--- src/rtl/cnn_acc_ci_seq.sv ---
// Purpose: accumulates per-channel-group kernel partial sums over a tile of beats into one output tile.
// Latency: result registered 1 cycle after the last accepted beat; no bubble between back-to-back tiles.
// Backpressure: o_in_ready follows i_ot_ready while a result waits; result is held until i_ot_ready.
// Optional macro CNN_ACC_SAT_EN: saturate output pixels to DATA_LEN signed range (default: truncate).
module cnn_acc_ci_seq #(
  parameter int OX        = 3,
  parameter int OY        = 3,
  parameter int DATA_LEN  = 8,
  parameter int ACC_LEN   = 20,
  parameter int PCH       = 4,
  parameter int MAX_BEATS = 16,
  localparam int CNT_W    = $clog2(MAX_BEATS + 1)
) (
  input  logic                         clk,
  input  logic                         reset,
  input  logic                         i_soft_reset,
  input  logic [CNT_W-1:0]             i_num_beats,
  input  logic                         i_in_valid,
  output logic                         o_in_ready,
  input  logic [PCH*OX*OY*DATA_LEN-1:0] i_in_psum,
  output logic                         o_ot_valid,
  input  logic                         i_ot_ready,
  output logic [OX*OY*DATA_LEN-1:0]    o_ot_ci_acc,
  output logic                         o_busy
);

  localparam int NPIX = OX * OY;

  typedef enum logic [1:0] {IDLE, ACC, OUT} state_t;

  state_t r_state;
  state_t w_state_nxt;

  logic                       w_accept;
  logic                       w_start;
  logic                       w_add;
  logic                       w_to_out;
  logic [CNT_W-1:0]           r_cnt;
  logic [CNT_W-1:0]           r_nb;
  logic [CNT_W-1:0]           w_nb_new;
  logic [CNT_W-1:0]           w_cnt_inc;
  logic signed [ACC_LEN-1:0]  r_acc     [NPIX];
  logic signed [ACC_LEN-1:0]  w_bsum    [NPIX];
  logic signed [ACC_LEN-1:0]  w_acc_nxt [NPIX];
  logic [DATA_LEN-1:0]        w_pix     [NPIX];
  logic [NPIX*DATA_LEN-1:0]   r_ot_ci_acc;

  assign w_cnt_inc   = r_cnt + CNT_W'(1);
  assign o_busy      = (r_state != IDLE);
  assign o_ot_valid  = (r_state == OUT);
  assign o_ot_ci_acc = r_ot_ci_acc;

  // Beat count for a new tile: zero means one beat, oversize clamps to MAX_BEATS
  always_comb begin
    if (i_num_beats == '0) begin
      w_nb_new = CNT_W'(1);
    end else if (i_num_beats > CNT_W'(MAX_BEATS)) begin
      w_nb_new = CNT_W'(MAX_BEATS);
    end else begin
      w_nb_new = i_num_beats;
    end
  end

  // Per-pixel datapath: lane sum, next accumulator value, output formatting
  for (genvar p = 0; p < NPIX; p++) begin : g_pix
    // Sign-extended sum of all PCH lanes for this pixel
    always_comb begin
      w_bsum[p] = '0;
      for (int c = 0; c < PCH; c++) begin
        w_bsum[p] = w_bsum[p] + ACC_LEN'($signed(i_in_psum[(c*NPIX+p)*DATA_LEN +: DATA_LEN]));
      end
    end

    // First beat of a tile loads, later beats add (wraps modulo 2^ACC_LEN)
    always_comb begin
      w_acc_nxt[p] = w_start ? w_bsum[p] : (r_acc[p] + w_bsum[p]);
    end

`ifdef CNN_ACC_SAT_EN
    logic [ACC_LEN-DATA_LEN:0] w_hi;
    assign w_hi = w_acc_nxt[p][ACC_LEN-1:DATA_LEN-1];

    // Saturate when the bits above the output sign bit are not a pure sign extension
    always_comb begin
      if ((&w_hi) || !(|w_hi)) begin
        w_pix[p] = w_acc_nxt[p][DATA_LEN-1:0];
      end else if (w_acc_nxt[p][ACC_LEN-1]) begin
        w_pix[p] = {1'b1, {(DATA_LEN-1){1'b0}}};
      end else begin
        w_pix[p] = {1'b0, {(DATA_LEN-1){1'b1}}};
      end
    end
`else
    // Plain truncation to the output width
    always_comb begin
      w_pix[p] = w_acc_nxt[p][DATA_LEN-1:0];
    end
`endif
  end

  // State register; soft reset forces IDLE and wins over any beat
  always_ff @(posedge clk or posedge reset) begin
    if (reset) begin
      r_state <= IDLE;
    end else if (i_soft_reset) begin
      r_state <= IDLE;
    end else begin
      r_state <= w_state_nxt;
    end
  end

  // Next state, input ready and datapath controls
  always_comb begin
    w_state_nxt = r_state;
    o_in_ready  = 1'b0;
    w_start     = 1'b0;
    w_add       = 1'b0;
    w_to_out    = 1'b0;
    w_accept    = 1'b0;
    case (r_state)
      IDLE: begin
        o_in_ready = 1'b1;
        w_accept   = i_in_valid && !i_soft_reset;
        w_start    = w_accept;
      end
      ACC: begin
        o_in_ready = 1'b1;
        w_accept   = i_in_valid && !i_soft_reset;
        w_add      = w_accept;
      end
      OUT: begin
        o_in_ready = i_ot_ready;
        w_accept   = i_in_valid && i_ot_ready && !i_soft_reset;
        w_start    = w_accept;
        if (i_ot_ready && !w_accept) begin
          w_state_nxt = IDLE;
        end
      end
      default: begin
        w_state_nxt = IDLE;
      end
    endcase
    if (w_start) begin
      w_to_out    = (w_nb_new == CNT_W'(1));
      w_state_nxt = w_to_out ? OUT : ACC;
    end else if (w_add) begin
      w_to_out    = (w_cnt_inc == r_nb);
      w_state_nxt = w_to_out ? OUT : ACC;
    end
  end

  // Accumulator, beat counter, tile length and registered result
  always_ff @(posedge clk or posedge reset) begin
    if (reset) begin
      r_cnt       <= '0;
      r_nb        <= CNT_W'(1);
      r_ot_ci_acc <= '0;
      for (int p = 0; p < NPIX; p++) r_acc[p] <= '0;
    end else if (i_soft_reset) begin
      r_cnt       <= '0;
      r_nb        <= CNT_W'(1);
      r_ot_ci_acc <= '0;
      for (int p = 0; p < NPIX; p++) r_acc[p] <= '0;
    end else begin
      if (w_start) begin
        r_cnt <= CNT_W'(1);
        r_nb  <= w_nb_new;
      end else if (w_add) begin
        r_cnt <= w_cnt_inc;
      end
      if (w_start || w_add) begin
        for (int p = 0; p < NPIX; p++) r_acc[p] <= w_acc_nxt[p];
      end
      if (w_to_out) begin
        for (int p = 0; p < NPIX; p++) r_ot_ci_acc[p*DATA_LEN +: DATA_LEN] <= w_pix[p];
      end
    end
  end

endmodule
--- config.mk ---
export PLATFORM = asap7
export DESIGN_NAME = cnn_acc_ci_seq
export DESIGN_NICKNAME = d
export VERILOG_FILES = /design/src/rtl/cnn_acc_ci_seq.sv
export SDC_FILE = /design/constraint.sdc
export NUM_CORES = 1
export LEC_CHECK = 0
export BUFFER_PORTS_ARGS = -buffer_cell BUFx3_ASAP7_75t_R
export CAP_MARGIN = 30
export CORE_MARGIN = 3
export CORE_UTILIZATION = 25
export CORNER = BC
export CTS_CLUSTER_SIZE = 10
export DETAILED_ROUTE_END_ITERATION = 8
export RECOVER_POWER = 25
export SKIP_LAST_GASP = 1
export SLEW_MARGIN = 20
export SYNTH_ARGS = -nofsm -noshare
export SYNTH_HDL_FRONTEND = slang
export SYNTH_SLANG_ARGS = --single-unit
--- constraint.sdc ---
# times in ps, capacitances in fF
create_clock -name clk -period 1390 [get_ports clk]
set_input_delay 208.5 -clock clk [delete_from_list [all_inputs] [get_ports clk]]
set_output_delay 208.5 -clock clk [all_outputs]
set_load 1 [all_outputs]
# --- After elaboration in Yosys (flattened, before gate mapping) ---
# Index checks and enable logic that the tools add are counted.
totals:
  in_bits: 298
  regBits: 264
  out_inout_bits: 75
  elab_cells: 105
classes:
  n_reduce_logical: 16
  add_sub_neg: 37
  mux: 32
  n_eq_ne: 6
  order_cmp: 1
op_table:
  columns: ["operator", "count"]
  rows:
  - ["180-bit two-way mux", 2]
  - ["20-bit by 11-bit adder with 20-bit output", 9]
  - ["20-bit two-way mux", 9]
  - ["72-bit two-way mux", 2]
  - ["10-bit by 8-bit adder with 11-bit output", 9]
  - ["9-bit by 8-bit adder with 10-bit output", 9]
  - ["8-bit by 8-bit adder with 9-bit output", 9]
  - ["5-bit two-way mux", 7]
  - ["2-bit two-way mux", 6]
  - ["2-bit nonzero test", 4]
  - ["5-bit by 1-bit adder with 5-bit output, second input constant", 1]
  - ["5-bit by 1-bit equality test with 1-bit output, second input constant", 1]
  - ["5-bit equality test", 1]
  - ["5-bit > comparator, second input constant", 1]
  - ["5-bit logical NOT", 1]
  - ["5-bit by 2-bit inequality test with 1-bit output, second input constant", 1]
  - ["1-bit logical AND", 4]
  - ["4-bit by 1-bit inequality test with 1-bit output, second input constant", 1]
  - ["1-bit case mux with 2 select lines", 2]
  - ["2-bit case mux with 2 select lines", 1]
  - ["1-bit two-way mux", 3]
  - ["3-bit nonzero test", 1]
  - ["2-bit by 1-bit equality test with 1-bit output, second input constant", 1]
  - ["2-bit equality test, second input constant", 1]
  - ["5 further kinds", 6]

# --- Logic depth before layout (Yosys ltp) ---
# Gate-level depths: netlist of run 1.
logic_depth:
  word_depth: 9
  depth_mapped: 17

# --- Worst setup path before layout of run 1 ---
# OpenSTA, ideal clock, no wires.
synth_timing:
  path_type: "input-to-reg"
  from: "input port i_in_psum[57]"
  to: "register r_ot_ci_acc[63], in the netlist o_ot_ci_acc[63]"
  arrival_ps: 596.0
  slack_ps: 779.1
  stages: 14
  setup_ps: 14.9
  t_required_ps: 1375.1
  cell_sequence: "FAx1 -> FAx1 -> AND3x1 -> FAx1 -> FAx1 -> FAx1 -> FAx1 -> INVx1 -> MAJx2 -> MAJx2 -> XOR2x2 -> AND2x2 -> XNOR2x2 -> AO22x1"
synth_via:
  elab_chain_len: 7
synth_lines:
  columns: ["item", "line", "rtl"]
  rows:
  - ["from (decl)", "20", "input logic [PCH*OX*OY*DATA_LEN-1:0] i_in_psum,"]
  - ["8-bit by 8-bit adder with 9-bit output (*)", "70", "w_bsum[p] = w_bsum[p] + ACC_LEN'($signed(i_in_psum[(c*NPIX+p)*DATA_LEN +: DATA_LEN]));"]
  - ["9-bit by 8-bit adder with 10-bit output (*)", "70", null]
  - ["10-bit by 8-bit adder with 11-bit output (*)", "70", null]
  - ["20-bit by 11-bit adder with 20-bit output", "76", "w_acc_nxt[p] = w_start ? w_bsum[p] : (r_acc[p] + w_bsum[p]);"]
  - ["20-bit two-way mux (*)", "76", null]
  - ["72-bit two-way mux (*)", "174", "if (w_to_out) begin"]
  - ["72-bit two-way mux (*)", "159", "end else if (i_soft_reset) begin"]
  - ["to (signal assigned)", "157", "r_ot_ci_acc <= '0;"]
  - ["to (signal assigned)", "162", "r_ot_ci_acc <= '0;"]
  - ["to (decl)", "46", "logic [NPIX*DATA_LEN-1:0] r_ot_ci_acc;"]
# Every way passes the cells marked *; elsewhere a longest branch is shown, timed or not. The select of a mux whose other input is x is not followed.
# A chain may end at the register's enable or synchronous reset.

# --- Worst setup path after layout of run 1 ---
layout_timing:
  from: "input port i_soft_reset"
  to: "register r_ot_ci_acc[69], in the netlist o_ot_ci_acc[69]"
layout_via:
  elab_chain_len: 6
layout_lines:
  columns: ["item", "line", "rtl"]
  rows:
  - ["from (decl)", "16", "input logic i_soft_reset,"]
  - ["1-bit logical NOT", "123, 128, 133", null]
  - ["1-bit logical AND (on tied branches)", "133, 123, 128", null]
  - ["1-bit case mux with 2 select lines or 1-bit two-way mux (tied branches)", "120", "case (r_state)"]
  - ["20-bit two-way mux or 1-bit two-way mux (tied branches)", "76, 146", null]
  - ["72-bit two-way mux or 1-bit two-way mux (tied branches)", "174, 143", null]
  - ["72-bit two-way mux or 2-bit nonzero test (tied branches)", null, null]
# Parallel ways exist; a longest one is shown, timed or not. The select of a mux whose other input is x is not followed.

==> results of run 1 <==
## placed cells by master (no fill, tap or decap), types with 60 or more instances in the layout
master       Yosys  routed
BUFx3            6     374
INVx1          314     313
FAx1           168     168
DFFASRHQNx1    156     156
TIEHIx1          1     156
XNOR2x2        134     134
NAND2x1        106     105
AO21x1          89      89
OA21x2          83      83
MAJx2           60      60
## worst paths after layout
| kind | start | to | slack (ps) |
|---|---|---|---|
| worst max-delay path | i_soft_reset | o_ot_ci_acc[69] | 571 |
| worst min-delay path | o_ot_ci_acc[15] | o_ot_ci_acc[15] | 39 |
| worst max register to register | r_state[1] | o_ot_ci_acc[69] | 809 |
| worst min register to register | o_ot_ci_acc[15] | o_ot_ci_acc[15] | 39 |
| max in group asynchronous | reset | r_nb[0] | 999 |
| min in group asynchronous | reset | o_ot_ci_acc[3] | 203 |
## cell type report
type | count | area [um^2] | share of cell area
Clock buffer | 21 | 6.02 | 0.0226
Timing Repair Buffer | 377 | 32.9 | 0.124
Multi-Input combinational cell | 1063 | 139 | 0.521
Clock inverter | 11 | 1.01 | 0.00378
Tie cell | 156 | 6.82 | 0.0256
Inverter | 314 | 13.7 | 0.0516
Tap cell | 271 | 7.90 | 0.0297
Sequential cell | 156 | 59.1 | 0.222
## cell usage after synthesis (4+ instances only)
cell,instances,area (um^2)
XOR2x2,52,8.34
AND2x2,27,2.36
OA21x2,83,8.47
OAI21x1,13,1.52
OAI22x1,32,4.67
AO21x1,89,7.79
OA22x2,7,1.02
OR3x1,51,4.46
NOR2x1,52,4.55
AO32x1,23,2.68
BUFx2,55,4.01
AO22x1,19,2.49
XNOR2x2,134,21.5
BUFx3,6,0.525
OA211x2,13,1.52
AND4x1,7,0.714
FAx1,168,34.3
NOR3x1,7,1.12
AOI21x1,25,2.92
AOI211x1,11,1.92
NAND2x1,106,9.27
AND3x1,49,4.29
INVx1,314,13.7
AO211x2,4,0.933
DFFASRHQNx1,156,59.1
OR2x2,11,0.962
MAJx2,60,7.87
AOI22x1,5,0.729
## critical path, stage by stage
cell	delay (ps)
BUFx3	23
INVx2	73
OA211x2	78
NAND2x2	87
NOR2x1	81
AO21x2	81
OR2x2	89
OA211x2	71
AOI21x1	10
## state kept, by name, indices dropped and copies added, names as in the netlist
| signal | flops |
|---|---|
| r_nb | 5 |
| r_state | 2 |
| r_acc | 72 |
| r_cnt | 5 |
| o_ot_ci_acc | 72 |
## cells by family (layout without fill, tap and decap cells)
group | Yosys count | count (layout) | share of synthesized area
buffers and inverters | 380 | 723 | 0.0879
AO/OA/AOI/OAI | 331 | 331 | 0.175
AND/OR/NAND/NOR | 317 | 317 | 0.132
adder cells (fa/ha/maj) | 228 | 228 | 0.194
XOR/XNOR | 187 | 187 | 0.138
flip-flops | 156 | 156 | 0.272
other | 1 | 156 | 0.000202
## metrics by stage
| stage | utilization | setup slack [ps] | power (uW) |
|---|---|---|---|
| 2_1_floorplan | - | 777 | 1080 |
| 3_3_place_gp | 0.302 | 529 | 1220 |
| 3_5_place_dp | 0.303 | 513 | 1230 |
| 4_1_cts | 0.311 | 579 | 1440 |
| 5_1_grt | 0.310 | 553 | 1490 |
| 6_report | 0.310 | 571 | 1430 |
## power groups by stage
stage	Sequential, uW	Combinational (uW)	Clock (uW)
6_report	240	979	211
5_1_grt	243	1020	219
4_1_cts	240	988	212
3_5_place_dp	242	985	0
3_3_place_gp	242	976	0
2_1_floorplan	237	847	0
## layer usage
layer / up-vias / track usage
M1: 5580 / -
M7: - / 0
M4: 240 / 0.0363
M6: 2 / 0
M2: 9020 / 0.117
M3: 994 / 0.110
M5: 8 / 0.0312
==> results.txt, run 1 <==
Horiz. Die Dim: 35.5 um
Worst hold slack: 39.3 ps
Routed M2 length: 2140 um
Switching share of power: 0.410
Cells on worst reg2reg path: 7
DR WL M4: 850 um
Synth Register Bits: 156
CTS clk-pin slew, worst paths: 12 ps
DIE HEIGHT: 35.5 um
Final instance area: 266 um^2
Via Count: 15.8k
Fillers: 3915
Ys Warns: 1
Fraction of layout cells with a size suffix above 1: 0.386
Max Clk Rate: 1220 MHz
Ant diodes: 0
Core area: 858 um^2
Clk_skew: 6.57 ps
GPL Wtd Cong: 0.555
Hold Crit Class: reg2reg
Async SR Flop Fraction: 1.00
Max clock buf depth: 2
Sequential element share of the synthesized area: 0.272
Fin nets: 2551
Primary FF master, synth: DFFASRHQNx1
CTS buffer count: 17
Port bufs: 372
Dpl cell area: 260 um^2
Max_cap viols: 0
Largest net degree at the start of global routing: 76
H-tree Lvls: 4
Final HPWL DP: 5210 um
First-pass GRT wire length: 9270 um
Worst-margin pin slew: 293 ps
Drt pass-1 iters: 4
Clock root cell: BUFx8
Vias in the first global route: 15.5k
IO Pins: 373
Leak pwr: 0.160 uW
Status: finished clean
Wire per inst: 2.68 um
Reg power frac: 0.168
Routed Antenna Nets: 0
Pwr Density: 5370 nW/um^2
# rows: 108
Relative slew margins: 0.0850
DRT iter0 DRCs: 335
Mapped Cells: 1600
Clock sinks: 156
Worst hold path depth: 1
Vias/cell: 6.69
Die area: 1260 um^2
Starting Density: 0.253
Cts hold-fix bufs: 0
Syn avg cell area: 0.136 um^2
Final Non-Filler Cells: 2369
Int Pwr: 844 uW
Worst Path Required: 1431 ps
DRC: 0
Crit path max fanout: 53
Startpoint types: input port
Worst setup EP type: flip-flop
# Post-CTS Setup Buffers: 0
M3 WL: 2800 um
Power share of the clock group: 0.147
Unrepaired setup endpoints after global routing: no
Worst VDD drop: 1590 uV
Max-slew violation count: 0
Cell variety after synth: 42
Area grow syn2layout: 22.8%
Worst skew pair latency: 62 ps
WP data arrival: 860 ps
Cell area after synthesis: 217 um^2
Fin crit period: 819 ps
Setup Viol. Count Final: 0
CTS tree: built
Psw: 586 uW
# resized after CTS: 0
Placed cells: 2337
Count of final hold-check violations: 0
Final wirelength: 6360 um
Grt ovf: 0
Combinational Power Share: 0.685
Period utilisation layout: 0.589
Setup TNS: 0 ps
Gr usage total: 0.0596
Worst setup path class: in2reg
Power figures use the tool's default switching activity.
==> run 2: changes to the inputs <==
==> constraint.sdc (replaced) <==
# times in ps, capacitances in fF
create_clock -name clk -period 800 [get_ports clk]
set_input_delay 120 -clock clk [delete_from_list [all_inputs] [get_ports clk]]
set_output_delay 120 -clock clk [all_outputs]
set_load 1 [all_outputs]
==> run 2 against run 1 <==
Largest cell class unchanged. First-iteration DRC count down 15%. Via count rose by 0.35%. Clock skew increased by 3.0 ps. Flip-flop and latch count is the same. Cell area up 0.30%. Power is 73% higher. Die area unchanged. The flow now finishes with violations (max-capacitance violations, max-slew violations). Sequential share of layout area shrank 0.067 points.
==> results.txt, run 2 (synthesized netlist as in run 1, its figures left out) <==
Fillers: 3908
Worst Path Required: 844 ps
Starting Density: 0.253
Setup Viol. Count Final: 0
Pwr Density: 9260 nW/um^2
Worst Setup SP: i_soft_reset
Drt pass-1 iters: 4
Unrepaired setup endpoints after global routing: no
Startpoint types: input port
Clock root cell: BUFx8
Largest net degree at the start of global routing: 55
Worst skew pair latency: 65 ps
Count of final hold-check violations: 0
Core area: 858 um^2
Fin nets: 2557
Relative slew margins: -0.0978
# rows: 108
Power share of the clock group: 0.147
CTS tree: built
First-pass GRT wire length: 9410 um
Setup TNS: 0 ps
Max clock buf depth: 2
Grt ovf: 0
# resized after CTS: 0
Fin crit period: 535 ps
R2R setup slack: 308 ps
Die area: 1260 um^2
Vias in the first global route: 15.6k
Psw: 1010 uW
CTS buffer count: 17
DP Worst Slack: 192 ps
DRT iter0 DRCs: 284
Commonest non-fill, non-tap cell in the layout: BUFx3
Horiz. Die Dim: 35.5 um
DRC: 0
Failing checks: max-capacitance violations, max-slew violations
Reg power frac: 0.169
Minimum setup slack in the final design: 265 ps
Switching share of power: 0.406
Cts hold-fix bufs: 0
Max Clk Rate: 1870 MHz
Placed cells: 2343
Routed Antenna Nets: 0
IO Pins: 373
Final HPWL DP: 5140 um
Final instance area: 267 um^2
Via Count: 15.9k
Status: complete, but fails checks
Period utilisation layout: 0.669
Worst VDD drop: 2630 uV
Crit path max fanout: 41
DIE HEIGHT: 35.5 um
Max-slew violation count: 51
Vias/cell: 6.70
Final Util: 0.311
Fraction of layout cells with a size suffix above 1: 0.388
Int Pwr: 1470 uW
Wire per inst: 2.74 um
WP data arrival: 579 ps
H-tree Lvls: 4
Area grow syn2layout: 23.1%
Clock sinks: 156
Ant diodes: 0
Max_cap viols: 1
Clk_skew: 9.54 ps
Reg2reg start: r_state[1]
Final wirelength: 6500 um
GPL Wtd Cong: 0.552
Worst setup EP type: flip-flop
Hold Crit Start: o_ot_ci_acc[23]
CTS clk-pin slew, worst paths: 10 ps
Final Non-Filler Cells: 2374
Port bufs: 372
Worst-margin pin slew: 351 ps
Gr usage total: 0.0613
Combinational Power Share: 0.684
# Post-CTS Setup Buffers: 0
Most frequent cells in the layout: BUFx3 (378), INVx1 (313), FAx1 (168)
Leak pwr: 0.161 uW
Dpl cell area: 260 um^2
Hold Crit Class: reg2reg
Worst setup path class: in2reg
## run 2: cell types whose count changed in the layout (fill, tap and decap cells not counted)
| cell | previous run | this run |
|---|---|---|
| INVx5 | 3 | 2 |
| BUFx2 | 4 | 5 |
| BUFx16f | 16 | 18 |
| INVx3 | 0 | 5 |
| INVx4 | 8 | 2 |
| BUFx3 | 374 | 378 |
## run 2: worst max-delay path: stages
cell	delay, ps
BUFx3	25
INVx2	10
OA211x2	50
NAND2x2	55
NOR2x1	65
AO21x2	78
NOR2x1	99
AND2x2	31
AO21x1	12
## run 2: final timing paths
check	end	cells past startpoint
worst max-delay path	o_ot_ci_acc[37]	9
worst min-delay path	o_ot_ci_acc[23]	1
worst max register to register	o_ot_ci_acc[37]	7
worst min register to register	o_ot_ci_acc[23]	1
max in group asynchronous	r_nb[0]	3
min in group asynchronous	o_ot_ci_acc[0]	2
## run 2: cell type report
type / instances / area (um^2) / share of cell area
Clock buffer: 22 / 6.09 / 0.0228
Clock inverter: 9 / 0.744 / 0.00278
Inverter: 314 / 13.7 / 0.0514
Multi-Input combinational cell: 1063 / 139 / 0.520
Sequential cell: 156 / 59.1 / 0.221
Tap cell: 271 / 7.90 / 0.0296
Tie cell: 156 / 6.82 / 0.0255
Timing Repair Buffer: 383 / 33.9 / 0.127
## run 2: power groups by stage
stage                     clock network, uW  registers (uW)  logic (uW)
after CTS                               370             417        1700
after detailed placement                  0             421        1700
after floorplan                           0             412        1470
final                                   364             417        1690
after global placement                    0             420        1690
after global routing                    382             422        1770
## run 2: layer usage
layer | track usage | wire length, um | vias to the layer above
M7 | 0 | 0 | -
M6 | 0 | 0 | 0
M5 | 0.0326 | 529 | 2
M4 | 0.0344 | 807 | 254
M3 | 0.115 | 2910 | 1003
M2 | 0.121 | 2260 | 9052
M1 | - | - | 5589
## run 2: through the flow
stage / hold slack (ps) / power [uW]
2_1_floorplan: 37.3 / 1880
3_3_place_gp: 38.9 / 2110
3_5_place_dp: 38.9 / 2120
4_1_cts: 39.2 / 2490
5_1_grt: 39.7 / 2570
6_report: 39.0 / 2480
